$ cat config.mk
export PLATFORM = ihp-sg13g2
export DESIGN_NAME = pipelined_addsub
export DESIGN_NICKNAME = d
export VERILOG_FILES = /design/src/rtl/pipelined_addsub.sv
export SDC_FILE = /design/constraint.sdc
export NUM_CORES = 1
export LEC_CHECK = 0
export CORE_AREA = 22 22 117 213
export CTS_CLUSTER_DIAMETER = 40
export CTS_CLUSTER_SIZE = 7
export DETAILED_ROUTE_END_ITERATION = 6
export DIE_AREA = 0 0 139 235
export DONT_BUFFER_PORTS = 1
export MAX_ROUTING_LAYER = Metal4
export PLACE_DENSITY = 0.8
export RECOVER_POWER = 25
export SLEW_MARGIN = 25
export SYNTH_ARGS = -nofsm -noshare
export SYNTH_HDL_FRONTEND = slang
export SYNTH_SLANG_ARGS = --single-unit
$ cat constraint.sdc
create_clock -name clk -period 1.8 [get_ports clk]
set_input_delay 0.18 -clock clk [delete_from_list [all_inputs] [get_ports clk]]
set_output_delay 0.18 -clock clk [all_outputs]
set_load 0.05 [all_outputs]
$ cat src/rtl/pipelined_addsub.sv
// Pipelined two's-complement adder/subtractor: the carry chain is cut into STAGES
// ripple slices with a valid/ready handshake; flags and optional saturation in the last stage.
module pipelined_addsub #(
  parameter int WIDTH  = 16,
  parameter int STAGES = 4
) (
  input  logic             clk,
  input  logic             rst,
  input  logic             in_valid,
  output logic             in_ready,
  input  logic [WIDTH-1:0] a,
  input  logic [WIDTH-1:0] b,
  input  logic             M,
  input  logic             sat,
  output logic             out_valid,
  input  logic             out_ready,
  output logic [WIDTH-1:0] sum,
  output logic             c_out,
  output logic             ovf,
  output logic             zero,
  output logic             neg
);

  localparam int SW = (STAGES >= 1) ? WIDTH / STAGES : 1;

  generate
    if (STAGES < 1 || WIDTH < 2 || (WIDTH % ((STAGES >= 1) ? STAGES : 1)) != 0) begin : g_bad_params
      $error("pipelined_addsub: need WIDTH >= 2, STAGES >= 1 and WIDTH divisible by STAGES");
    end
  endgenerate

  logic [STAGES-1:0] r_v;
  logic [STAGES-1:0] w_adv;
  logic [STAGES-1:0] w_load;
  logic [STAGES-1:0] w_vin;

  logic [WIDTH-1:0]  r_sum;
  logic              r_c_out;
  logic              r_ovf;
  logic              r_zero;
  logic              r_neg;

  // Advance ripples back from the consumer so a bubble anywhere lets upstream stages move.
  always_comb begin
    w_adv = '0;
    w_adv[STAGES-1] = out_ready;
    for (int k = STAGES - 2; k >= 0; k--) begin
      w_adv[k] = !r_v[k+1] || w_adv[k+1];
    end
    w_load = ~r_v | w_adv;
    w_vin = '0;
    w_vin[0] = in_valid;
    for (int k = 1; k < STAGES; k++) begin
      w_vin[k] = r_v[k-1];
    end
  end

  assign in_ready = !rst && w_load[0];

  always_ff @(posedge clk) begin
    if (rst) begin
      r_v <= '0;
    end else begin
      for (int k = 0; k < STAGES; k++) begin
        if (w_load[k]) r_v[k] <= w_vin[k];
      end
    end
  end

  genvar k;
  generate
    for (k = 0; k < STAGES; k++) begin : g_stage
      // w_ra_in: finished low slices below slice k, untouched a above; w_xh_in: unprocessed x slices.
      logic [WIDTH-1:0]      w_ra_in;
      logic [WIDTH-k*SW-1:0] w_xh_in;
      logic                  w_cin;
      logic                  w_sat_in;
      logic [SW:0]           w_s;

      if (k == 0) begin : g_first
        assign w_ra_in  = a;
        assign w_xh_in  = b ^ {WIDTH{M}};
        assign w_cin    = M;
        assign w_sat_in = sat;
      end else begin : g_link
        assign w_ra_in  = g_stage[k-1].g_mid.r_ra;
        assign w_xh_in  = g_stage[k-1].g_mid.r_xh;
        assign w_cin    = g_stage[k-1].g_mid.r_c;
        assign w_sat_in = g_stage[k-1].g_mid.r_sat;
      end

      assign w_s = {1'b0, w_ra_in[k*SW +: SW]} + {1'b0, w_xh_in[SW-1:0]} + {{SW{1'b0}}, w_cin};

      if (k < STAGES - 1) begin : g_mid
        logic [WIDTH-1:0]          r_ra;
        logic [WIDTH-(k+1)*SW-1:0] r_xh;
        logic                      r_c;
        logic                      r_sat;
        logic [WIDTH-1:0]          w_ra_nx;

        always_comb begin
          w_ra_nx = w_ra_in;
          w_ra_nx[k*SW +: SW] = w_s[SW-1:0];
        end

        always_ff @(posedge clk) begin
          if (rst) begin
            r_ra  <= '0;
            r_xh  <= '0;
            r_c   <= 1'b0;
            r_sat <= 1'b0;
          end else if (w_load[k] && w_vin[k]) begin
            r_ra  <= w_ra_nx;
            r_xh  <= w_xh_in[WIDTH-k*SW-1:SW];
            r_c   <= w_s[SW];
            r_sat <= w_sat_in;
          end
        end
      end else begin : g_last
        logic [WIDTH-1:0] w_raw;
        logic [WIDTH-1:0] w_res;
        logic             w_ovf;

        // The top slice of a and x is still unprocessed here, so their MSBs are available for ovf.
        always_comb begin
          w_raw = w_ra_in;
          w_raw[WIDTH-1 -: SW] = w_s[SW-1:0];
          w_ovf = (w_ra_in[WIDTH-1] == w_xh_in[SW-1]) && (w_raw[WIDTH-1] != w_ra_in[WIDTH-1]);
          w_res = w_raw;
          if (w_sat_in && w_ovf) begin
            w_res = w_ra_in[WIDTH-1] ? {1'b1, {(WIDTH-1){1'b0}}} : {1'b0, {(WIDTH-1){1'b1}}};
          end
        end

        always_ff @(posedge clk) begin
          if (rst) begin
            r_sum   <= '0;
            r_c_out <= 1'b0;
            r_ovf   <= 1'b0;
            r_zero  <= 1'b0;
            r_neg   <= 1'b0;
          end else if (w_load[k] && w_vin[k]) begin
            r_sum   <= w_res;
            r_c_out <= w_s[SW];
            r_ovf   <= w_ovf;
            r_zero  <= (w_res == '0);
            r_neg   <= w_res[WIDTH-1];
          end
        end
      end
    end
  endgenerate

  assign out_valid = r_v[STAGES-1];
  assign sum       = r_sum;
  assign c_out     = r_c_out;
  assign ovf       = r_ovf;
  assign zero      = r_zero;
  assign neg       = r_neg;

endmodule

## Word level (Yosys, flattened, before mapping)

Cells that the tools add are included.

- Bits in registers: 102
- Output and inout port bits: 22

- $add $sub $neg: 8
- Equality and inequality tests: 2
- Muxes and demuxes: 2
- Bitwise operators: 3
- Reductions and logical operators: 15

Operator list:

| operator | number |
|---|---|
| $mux 16 | 2 |
| $add 4x4->5 | 4 |
| $add 5x1->5 | 4 |
| $logic_not 16->1 | 1 |
| $xor 16x16->16 | 1 |
| $logic_and 1x1->1 | 7 |
| $logic_not 1->1 | 4 |
| $not 4->4 | 1 |
| $or 4x4->4 | 1 |
| $logic_or 1x1->1 | 3 |
| $eq 1x1->1 | 1 |
| $ne 1x1->1 | 1 |

## Logic depth before layout (Yosys ltp)

Gate-level depths: netlist of the first run.

- Word-level depth: 7
- Depth in mapped cells: 9
- Gate-level depth less buffers: 6

## Least setup slack after synthesis of the first run

No wires, ideal clock.

- Path type: reg-to-reg
- From: register r_v[3]
- To: register g_stage[0].g_mid.r_ra[3]
- Library setup time: 0.125 ns
- Data arrival time: 1.131 ns
- Slack: 0.544 ns
- Cell stages (with the launch flop): 9
- Buffers on the path: 3
- Cells stage by stage: dfrbpq_1 > nand3b_1 > buf_1 > nor2_2 > a21o_1 > buf_1 > buf_2 > or4_1 > nand3_1

- Cells in the longest elaborated chain, start to end: 6

RTL lines:

| item | RTL line | source |
|---|---|---|
| start: declaration | 32 | `logic [STAGES-1:0] r_v;` |
| start signal: indexed assignment | 65 | `if (w_load[k]) r_v[k] <= w_vin[k];` |
| $logic_not 1->1 | 48 | `w_adv[k] = !r_v[k+1] \|\| w_adv[k+1];` |
| $logic_or 1x1->1 (3 in series) | 48 |  |
| $or 4x4->4 | 50 | `w_load = ~r_v \| w_adv;` |
| $logic_and 1x1->1 | 112 | `end else if (w_load[k] && w_vin[k]) begin` |
| end signal: assignment | 113 | `r_ra <= w_ra_nx;` |
| end: declaration | 95 | `logic [WIDTH-1:0] r_ra;` |

Every way passes these cells.
A chain may end at the register's enable or synchronous reset.

## Worst setup path after layout of the first run

- From: register r_v[2]
- To: register g_stage[0].g_mid.r_ra[5]

- Cells in the longest elaborated chain, start to end: 5

RTL lines:

| item | RTL line |
|---|---|
| $logic_not 1->1 | 48 |
| $logic_or 1x1->1 (2 in series) | 48 |
| $or 4x4->4 | 50 |
| $logic_and 1x1->1 | 112 |

Every way passes these cells.

==> metrics.md, run 1 <==
| Metric | Value |
|---|---|
| Post-synthesis sequential area ratio | 0.517 |
| Total Routing Usage GR | 0.0998 |
| Syn avg cell area | 15.6 sq um |
| GRT overflow | 0 |
| Leak | 477 nW |
| Top FF cell, synth | dfrbpq_1 |
| Total wire length | 16,800 um |
| TritonCTS buffer count | 17 |
| Post-Layout Cell Count | 755 |
| Antenna cells | 0 |
| DR vias | 4,298 |
| Post-layout util | 0.630 |
| DRT Pass-1 Iters | 4 |
| Area after DPL | 10,100 sq um |
| Max Root-Sink Buffers | 2 |
| Die Span Y | 235 um |
| Setup TNS | 0 ps |
| Critical Path, Cell by Cell | nand3b_1 > nor2_2 > a21oi_1 > buf_1 > buf_1 > nand2_1 > a21oi_1 > dlygate4sd3_1 |
| Vias in the first global route | 4,159 |
| Post-route ant nets | 0 |
| Status | finished, violations left |
| CP delay by family, top | buffers and inverters |
| Tot Pwr | 5.42 mW |
| Number of I/O pins | 60 |
| Yosys reg bits | 101 |
| Max-fanout violation count | 1 |
| Min-Delay Path Depth | 3 |
| Port Buffers | 0 |
| Core box area | 17,900 sq um |
| Seq pwr share | 0.584 |
| HP Class | in2reg |
| Max Cap Viol | 0 |
| Commonest non-fill, non-tap cell in the layout | nand2_1 |
| TritonCTS clock tree | done |
| Period minus WS final | 1630 ps |
| Slew at the pin closest to its max-slew limit | 520 ps |
| Startpoint Class | flop |
| DRC Markers | 0 |
| CTS Sinks | 101 |
| Main area contributors after synthesis | dfrbpq_1 (52%), nand2_1 (10%), a21oi_1 (8.9%) |
| DR WL/cell | 22.3 um |
| Flop-to-flop setup slack | 170 ps |
| Syn Std Cell Area | 9580 sq um |
| Final net count | 784 |
| Sw frac | 0.154 |
| Failing checks | fanout limit |
| Layout cell share with drive strength beyond 1 | 0.0305 |
| Reg2reg path depth | 8 |
| Critical path arrival | 1800 ps |
| Die ar. | 32,700 sq um |
| Final setup vio count | 0 |
| CP bufs+invs | 3 |
| Largest net degree at the start of global routing | 61 |
| GP Congestion | 0.661 |
| Hold worst-path end | g_stage[0].g_mid.r_xh[5] |
| WP data required | 1980 ps |
| Metal3 routed WL | 6160 um |
| Worst skew pair latency | 300 ps |
| Largest area contributor in the netlist | dfrbpq_1 |
| Cells after Synth | 615 |
| Taps Inserted | 0 |
| P_sw | 837 uW |
| Hpwl dp | 12,300 um |
| Initial drt markers | 291 |
| Synth-to-layout area growth | 17.6% |
| Cell Count Post-Placement | 696 |
| Commonest non-fill, non-tap cells in the layout | nand2_1 (134), dfrbpq_1 (101), tiehi (101), a21oi_1 (94), buf_1 (42) |
| Via/cell ratio | 5.69 |
| Max Slew Vio Count | 0 |
| Clock share of power | 0.367 |
| Comb pwr share | 0.049 |
| First-pass GRT wire length | 26,400 um |
| Peak VDD IR | 8.49 mV |
| Crit path kind | reg2reg |
| Skew final | 8.56 ps |
| Top layer in use | Metal4 |
| CTS clock-pin slew for the worst setup and hold paths | 30 ps |
| Slowest stage delay, CP | 390 ps |
| CP max stage cell | dlygate4sd3_1 |
| Clock H-tree levels | 4 |
| Hold wc startpoint | b[9] |
| RSZ-0062 raised after global routing | false |
| Cell Rows | 50 |
| Starting Density | 0.536 |
| Launch point of the worst reg-to-reg path | r_v[2] |
| PwrDens | 482 nW/um^2 |
| Relative slew slack | 0.793 |
| DR WL Metal4 | 735 um |
| RR Endpoint | g_stage[0].g_mid.r_ra[5] |
| Design area | 11,300 sq um |
| CP endpoint kind | flop |
| # fillers | 889 |
| Final worst path period share | 0.903 |
| CP max FO | 8 |
| Final count of hold timing violations | 0 |
| Pint | 4.59 mW |
| Initial antenna violation count | 0 |
| DRT Metal2 WL | 9940 um |
| Synth cell types | 34 |
| Ys Warns | 1 |
| CTS root buf | buf_8 |
| Yosys top cell area share | 0.517 |
| Die X | 139 um |
| Highest Clock Rate | 0.615 GHz |
==> worst max path at each step <==
stage	startpoint	to	slack [ps]	depth (start not counted)
after floorplan	r_v[3]	g_stage[0].g_mid.r_ra[3]	540	8
after global placement	g_stage[2].g_mid.r_c	sum[6]	320	7
after detailed placement	g_stage[2].g_mid.r_c	sum[6]	280	7
after CTS	r_v[2]	g_stage[0].g_mid.r_ra[5]	100	8
after global routing	r_v[2]	g_stage[0].g_mid.r_ra[5]	40	8
final	r_v[2]	g_stage[0].g_mid.r_ra[5]	170	8
==> cells by family after synthesis <==
logic type | synth area share
AND/OR/NAND/NOR | 0.227
buffers and inverters | 0.0576
other | 0.000758
AO/OA/AOI/OAI | 0.132
XOR/XNOR | 0.0561
flip-flops | 0.517
multiplexers | 0.00985
==> tightest hold or removal path, delay by kind of cell <==
kind / cells / cell delay (ps)
xor gates and xnor gates: 1 / 50
and+or+nand+nor: 2 / 90
==> stage by stage <==
| step | hold WS, ps | worst slack [ps] |
|---|---|---|
| 2_1_floorplan | 271 | 544 |
| 3_3_place_gp | 278 | 316 |
| 3_5_place_dp | 279 | 276 |
| 4_1_cts | 42.5 | 96.3 |
| 5_1_grt | 42.3 | 38.8 |
| 6_report | 56.5 | 174 |
==> layer usage <==
layer | global-route usage | vias up
Metal5 | - | -
Metal4 | 0.00333 | 0
Metal3 | 0.0921 | 148
Metal2 | 0.207 | 1877
Metal1 | - | 2273
==> cells in the mapped netlist (8+ instances only) <==
library cell and count:
xnor2_1 14, buf_2 11, o21ai_1 35, xor2_1 23
a21oi_1 94, nand2_1 134, nor3_1 19, nor2_1 40
buf_1 33, nand3_1 8, and2_1 12, inv_1 21
dfrbpq_1 101, nor2b_1 16
==> sequential cells by signal (all words and copies together) (netlist names) <==
signal,cells
g_stage.g_mid.r_ra,48
g_stage.g_mid.r_xh,24
sum,16
r_v,4
g_stage.g_mid.r_c,3
g_stage.g_mid.r_sat,3
c_out,1
ovf,1
zero,1
==> area by class of cell <==
type	instances	area (sq um)	share of cell area
multi-input combinational	444	4070	0.361
inverter	21	114	0.0102
clock buffer	17	749	0.0666
tie	101	733	0.0651
timing repair buffer	60	584	0.0519
sequential	101	4950	0.439
clock inverter	11	59.9	0.00532
==> timing repair <==
item / in CTS / in global routing
endpoints found under the hold margin: 63 / 0
setup buffers: 0 / 2
endpoints found under the setup margin: 0 / 1
hold buffers: 16 / 0
resized for setup: 0 / 0
==> power groups by stage <==
stage          combinational [mW]  clock, mW  sequential [mW]
2_1_floorplan               0.207          0             3.18
3_3_place_gp                0.203          0             3.19
3_5_place_dp                0.212          0             3.20
4_1_cts                     0.252       2.02             3.17
5_1_grt                     0.297       2.11             3.17
6_report                    0.264       1.99             3.17
No activity file was read; power rests on OpenSTA's default activity.
==> run 2: changes to the inputs <==
--- a/config.mk
+++ b/config.mk
@@ -5,11 +5,11 @@
 export SDC_FILE = /design/constraint.sdc
 export NUM_CORES = 1
 export LEC_CHECK = 0
-export CORE_AREA = 22 22 117 213
+export CORE_AREA = 20 20 115 211
 export CTS_CLUSTER_DIAMETER = 40
 export CTS_CLUSTER_SIZE = 7
 export DETAILED_ROUTE_END_ITERATION = 6
-export DIE_AREA = 0 0 139 235
+export DIE_AREA = 0 0 135 231
 export DONT_BUFFER_PORTS = 1
 export MAX_ROUTING_LAYER = Metal4
 export PLACE_DENSITY = 0.8
==> metrics.md, run 2 (synthesis gave the netlist of run 1 again) <==
| Metric | Value |
|---|---|
| Status | finished, violations left |
| Failing checks | fanout limit |
| Peak VDD IR | 6.87 mV (-19%) |
| Clock H-tree levels | 4 (unchanged) |
| DRT Metal2 WL | 9640 um (-3.0%) |
| Final net count | 790 (+0.77%) |
| Tot Pwr | 5.43 mW (about the same) |
| First-pass GRT wire length | 25,700 um (-2.3%) |
| CTS Sinks | 101 (unchanged) |
| Via/cell ratio | 5.65 (-0.72%) |
| GR Util Metal3 | 0.0930 (+0.000910) |
| TritonCTS buffer count | 17 (unchanged) |
| Core box area | 17,500 sq um (-2.0%) |
| Worst skew pair latency | 300 ps (about the same) |
| Antenna cells | 0 (unchanged) |
| Vias in the first global route | 4,063 (-2.3%) |
| DRT Pass-1 Iters | 4 (unchanged) |
| Commonest non-fill, non-tap cells in the layout | nand2_1 (134), dfrbpq_1 (101), tiehi (101), a21oi_1 (93), buf_1 (41) |
| Hpwl dp | 11,800 um (-4.2%) |
| Crit path kind | reg2reg |
| Post-Layout Cell Count | 761 (+0.79%) |
| Grt Metal4 use | 0.000146 (-0.00318) |
| Leak | 444 nW (-6.8%) |
| Commonest non-fill, non-tap cell in the layout | nand2_1 |
| CP endpoint kind | flop |
| DR vias | 4,301 (+0.070%) |
| Starting Density | 0.547 (+0.0109) |
| Period minus WS final | 1690 ps (+68.2 ps) |
| RR Endpoint | g_stage[0].g_mid.r_ra[4] |
| Skew final | 5.90 ps (-2.66 ps) |
| PwrDens | 478 nW/um^2 (-0.73%) |
| Largest Register | g_stage.g_mid.r_ra |
| Critical path origin | r_v[2] |
| Final count of hold timing violations | 0 (unchanged) |
| Final setup vio count | 0 (unchanged) |
| GR peak layer | Metal2 |
| Max-fanout violation count | 1 (unchanged) |
| Final worst path period share | 0.941 (+0.0379) |
| Total wire length | 16,300 um (-2.9%) |
| Worst setup path end | g_stage[0].g_mid.r_ra[4] |
| DRC Markers | 0 (unchanged) |
| HP Class | in2reg |
| Number of I/O pins | 60 (unchanged) |
| Critical path arrival | 1870 ps (+70 ps) |
| Relative slew slack | 0.801 (+0.00836) |
| Cell Rows | 49 (-2.0%) |
| Cell Count Post-Placement | 698 (+0.29%) |
| Max reg flops | 48 (unchanged) |
| Total Routing Usage GR | 0.100 (+0.000235) |
| Die X | 135 um (-2.9%) |
| Synth-to-layout area growth | 18.5% |
| Slew at the pin closest to its max-slew limit | 499 ps (-21.0 ps) |
| Metal3 routed WL | 6030 um (-2.0%) |
| WP data required | 1980 ps (about the same) |
| TritonCTS clock tree | done |
| Launch point of the worst reg-to-reg path | r_v[2] |
| # fillers | 883 (-0.67%) |
| Metal2 GRT Util | 0.209 (+0.00217) |
| Slowest stage delay, CP | 370 ps (-20 ps) |
| Flop-to-flop setup slack | 110 ps (-70 ps) |
| Die ar. | 31,200 sq um (-4.5%) |
| Largest net degree at the start of global routing | 68 (+11%) |
| GRT overflow | 0 (unchanged) |
| CTS root buf | buf_8 |
| Reg2reg path depth | 8 (unchanged) |
| Final hold slack | 53.4 ps (-3.19 ps) |
| Max Root-Sink Buffers | 2 (unchanged) |
| Initial drt markers | 209 (-28%) |
| Port Buffers | 0 (unchanged) |
| Die Span Y | 231 um (-1.7%) |
| RSZ-0062 raised after global routing | false |
| Post-layout util | 0.648 (+0.0180) |
| Startpoint Class | flop |
| Max Slew Vio Count | 0 (unchanged) |
| Initial antenna violation count | 0 (unchanged) |
| CP max FO | 8 (unchanged) |
| CTS clock-pin slew for the worst setup and hold paths | 30 ps (about the same) |
| Taps Inserted | 0 (unchanged) |
| Post-route ant nets | 0 (unchanged) |
| Max Cap Viol | 0 (unchanged) |
| GP Congestion | 0.668 (+1.1%) |
| Setup TNS | 0 ps (unchanged) |
| DR WL/cell | 21.5 um (-3.6%) |
| CP max stage cell | dlygate4sd3_1 |
| Highest Clock Rate | 0.590 GHz (-4.0%) |
| DR WL Metal4 | 679 um (-7.6%) |
| Critical Path, Cell by Cell | nand3b_1 > nor2_2 > a21o_1 > buf_2 > buf_1 > nand2_1 > a21oi_1 > dlygate4sd3_1 |
| Layout cell share with drive strength beyond 1 | 0.0355 (+0.00502) |
run 2: changes by cell type in the layout (fill, tap and decap cells not counted):
| cell | delta |
|---|---|
| a21oi_1 | -1 |
| a21oi_2 | +1 |
| buf_1 | -1 |
| buf_2 | +3 |
| dlygate4sd3_1 | +4 |
run 2: power breakdown:
group	switching (mW)	internal, mW
Sequential	0.0384	3.13
Combinational	0.151	0.117
Clock	0.645	1.35
Total	0.835	4.59
run 2: timing repair:
| action | CTS | global route |
|---|---|---|
| endpoints found under the hold margin | 71 | 0 |
| gates resized for setup | 0 | 2 |
| endpoints found under the setup margin | 0 | 4 |
| hold buffers | 20 | 0 |
| setup buffers | 0 | 1 |
run 2: routing by layer:
layer	vias up	part of all wire
Metal3	128	0.37
Metal5	-	0
Metal4	0	0.042
Metal1	2290	-
Metal2	1883	0.59
run 2: cell type report:
class                      instances  area (sq um)  area share
inverter                          21           114      0.0101
sequential                       101          4950       0.436
tie                              101           733      0.0646
multi-input combinational        444          4080       0.359
timing repair buffer              66           670      0.0590
clock inverter                    11          59.9     0.00528
clock buffer                      17           749      0.0660
run 2: stage by stage:
stage / worst slack (ps) / instance area [sq um]
floorplan: 544 / 10300
global placement: 404 / 10100
detailed placement: 314 / 10100
CTS: 26.4 / 11200
global route: 4.12 / 11300
finish: 106 / 11300
run 2: worst min-delay path by stage:
stage                                   from                       end  slack, ps  cells past startpoint
floorplan           g_stage[1].g_mid.r_ra[7]  g_stage[2].g_mid.r_ra[7]        270                      2
global route                            b[8]  g_stage[0].g_mid.r_xh[4]         40                      3
finish                                  b[4]  g_stage[0].g_mid.r_xh[0]         50                      3
detailed placement                       rst                   sum[15]        280                      1
global placement                         rst                   sum[15]        280                      1
CTS                                     b[4]  g_stage[0].g_mid.r_xh[0]         30                      3
run 2: critical path: cells and delay by family, from the launching register on:
family | cells | cell delay, ps
AO/OA/AOI/OAI | 2 | 280
AND/OR/NAND/NOR | 3 | 440
flip-flops | 1 | 210
buffers and inverters | 3 | 650
==> run 3: changes to the inputs <==
--- a/config.mk
+++ b/config.mk
@@ -5,14 +5,15 @@
 export SDC_FILE = /design/constraint.sdc
 export NUM_CORES = 1
 export LEC_CHECK = 0
-export CORE_AREA = 20 20 115 211
+export CAP_MARGIN = 25
+export CORE_AREA = 20 20 111 203
 export CTS_CLUSTER_DIAMETER = 40
 export CTS_CLUSTER_SIZE = 7
 export DETAILED_ROUTE_END_ITERATION = 6
-export DIE_AREA = 0 0 135 231
+export DIE_AREA = 0 0 131 223
 export DONT_BUFFER_PORTS = 1
 export MAX_ROUTING_LAYER = Metal4
-export PLACE_DENSITY = 0.8
+export PLACE_DENSITY = 0.86
 export RECOVER_POWER = 25
 export SLEW_MARGIN = 25
 export SYNTH_ARGS = -nofsm -noshare
==> constraint.sdc (replaced) <==
create_clock -name clk -period 1.8 [get_ports clk]
set_input_delay 0.36 -clock clk [delete_from_list [all_inputs] [get_ports clk]]
set_output_delay 0.36 -clock clk [all_outputs]
set_load 0.05 [all_outputs]
==> metrics.md, run 3 (synthesis gave the netlist of run 1 again) <==
| Metric | Value |
|---|---|
| Core box area | 16,100 sq um (-8.0%) |
| RSZ-0062 raised after global routing | false |
| Design area | 10,900 sq um (-3.6%) |
| CTS root buf | buf_8 |
| Startpoint Class | flop |
| Clock share of power | 0.369 (+0.002) |
| Total Routing Usage GR | 0.107 (+0.00720) |
| Comb pwr share | 0.042 (-0.007) |
| Commonest non-fill, non-tap cells in the layout | nand2_1 (134), dfrbpq_1 (101), tiehi (101), a21oi_1 (94), nor2_1 (40) |
| TritonCTS buffer count | 17 (unchanged) |
| First-pass GRT wire length | 25,000 um (-2.7%) |
| Max-fanout violation count | 1 (unchanged) |
| Critical path arrival | 1230 ps (-640 ps) |
| Taps Inserted | 0 (unchanged) |
| PwrDens | 491 nW/um^2 (+2.7%) |
| Post-CTS Setup Bufs | 0 (unchanged) |
| Via/cell ratio | 5.77 (+2.2%) |
| Min-Delay Path Depth | 1 (-2) |
| Highest Clock Rate | 0.627 GHz (+6.3%) |
| Setup TNS | 0 ps (unchanged) |
| Port Buffers | 0 (unchanged) |
| Grt Metal4 use | 0.00494 (+0.00480) |
| GP Congestion | 0.668 (about the same) |
| Failing checks | fanout limit |
| DRT Pass-1 Iters | 4 (unchanged) |
| Period minus WS final | 1590 ps (-100 ps) |
| DR WL/cell | 21.7 um (+0.95%) |
| Max Slew Vio Count | 0 (unchanged) |
| Status | finished, violations left |
| Max Root-Sink Buffers | 2 (unchanged) |
| CTS Sinks | 101 (unchanged) |
| Cell Rows | 47 (-4.1%) |
| Skew final | 15.0 ps (+9.13 ps) |
| Starting Density | 0.594 (+0.0474) |
| Final setup vio count | 0 (unchanged) |
| Tot Pwr | 5.38 mW (-0.98%) |
| Hpwl dp | 12,100 um (+2.8%) |
| Relative slew slack | 0.826 (+0.0245) |
| Sw frac | 0.150 (-0.00384) |
| Pint | 4.57 mW (-0.53%) |
| Initial antenna violation count | 0 (unchanged) |
| Die Span Y | 223 um (-3.5%) |
| CP max FO | 6 (-2) |
| Synth-to-layout area growth | 14.3% |
| Clock H-tree levels | 4 (unchanged) |
| Setup WS post-layout | 206 ps (+100 ps) |
| Commonest non-fill, non-tap cell in the layout | nand2_1 |
| DRC Markers | 0 (unchanged) |
| Vias in the first global route | 3,953 (-2.7%) |
| Worst skew pair latency | 300 ps (about the same) |
| TritonCTS clock tree | done |
| Hold_buf cts | 0 (-100%) |
| GR peak layer | Metal2 |
| CP endpoint kind | output port |
| CTS clock-pin slew for the worst setup and hold paths | 30 ps (about the same) |
| Number of I/O pins | 60 (unchanged) |
| Total wire length | 15,800 um (-3.4%) |
| WP data required | 1440 ps (-540 ps) |
| Leak | 381 nW (-14%) |
| Largest Register | g_stage.g_mid.r_ra |
| Initial drt markers | 245 (+17%) |
| Final worst path period share | 0.886 (-0.0555) |
| Place WS | 186 ps (-128 ps) |
| HP Class | in2reg |
| DR vias | 4,203 (-2.3%) |
| Reg2reg path depth | 7 (-1) |
| Layout cell share with drive strength beyond 1 | 0.0371 (+0.00161) |
| Largest net degree at the start of global routing | 100 (+47%) |
| GR Util Metal3 | 0.0900 (-0.00301) |
| Seq pwr share | 0.589 (+0.006) |
| Resized cells post-CTS | 0 (unchanged) |
| P_sw | 806 uW (-3.5%) |
| Metal2 GRT Util | 0.233 (+0.0244) |
| Final net count | 757 (-4.2%) |
| Post-route ant nets | 0 (unchanged) |
| Final count of hold timing violations | 0 (unchanged) |
| Die X | 131 um (-3.0%) |
| GRT overflow | 0 (unchanged) |
| Max Cap Viol | 0 (unchanged) |
| Crit path kind | reg2out |
| # fillers | 758 (-14%) |
| Max reg flops | 48 (unchanged) |
| Slew at the pin closest to its max-slew limit | 437 ps (-61.5 ps) |
| Die ar. | 29,200 sq um (-6.3%) |
| Peak VDD IR | 6.54 mV (-4.8%) |
| Area after DPL | 10,100 sq um (+0.38%) |
| Antenna cells | 0 (unchanged) |
run 3: per-stage QoR:
| stage | instances | util | hold slack (ps) |
|---|---|---|---|
| 3_5_place_dp | 700 | 0.629 | 285 |
| 4_1_cts | 728 | 0.679 | 149 |
| 6_report | 728 | 0.679 | 116 |
| 3_3_place_gp | 700 | 0.629 | 279 |
| 2_1_floorplan | 715 | - | 271 |
| 5_1_grt | 728 | 0.679 | 136 |
run 3: critical path, cell delays in order (launching register included):
cell      delay, ps
dfrbpq_1        200
nand3b_1        220
nor2_2          180
a21oi_1         130
buf_1           200
run 3: power by group through the flow:
stage	Sequential [mW]	Clock, mW	Combinational [mW]
detailed placement	3.19	0	0.217
finish	3.17	1.98	0.224
global placement	3.19	0	0.208
floorplan	3.18	0	0.207
CTS	3.17	2.02	0.218
global route	3.17	2.10	0.251
run 3: layer usage:
layer   part of all wire  routed length (um)
Metal2              0.58                9170
Metal5                 0                   0
Metal4             0.063                1000
Metal3              0.36                5620
run 3: layout make-up:
cell class | instances | area [sq um] | area share
tie | 101 | 733 | 0.0670
clock buffer | 17 | 749 | 0.0685
multi-input combinational | 444 | 4070 | 0.372
sequential | 101 | 4950 | 0.452
inverter | 21 | 114 | 0.0104
timing repair buffer | 33 | 270 | 0.0247
clock inverter | 11 | 59.9 | 0.00547
run 3: worst paths after layout:
check,from,end,slack [ps]
worst max-delay path,r_v[2],in_ready,210
worst min register to register,g_stage[1].g_mid.r_ra[2],g_stage[2].g_mid.r_ra[2],280
worst min-delay path,rst,g_stage[2].g_mid.r_ra[4],120
worst max register to register,g_stage[2].g_mid.r_c,sum[10],220
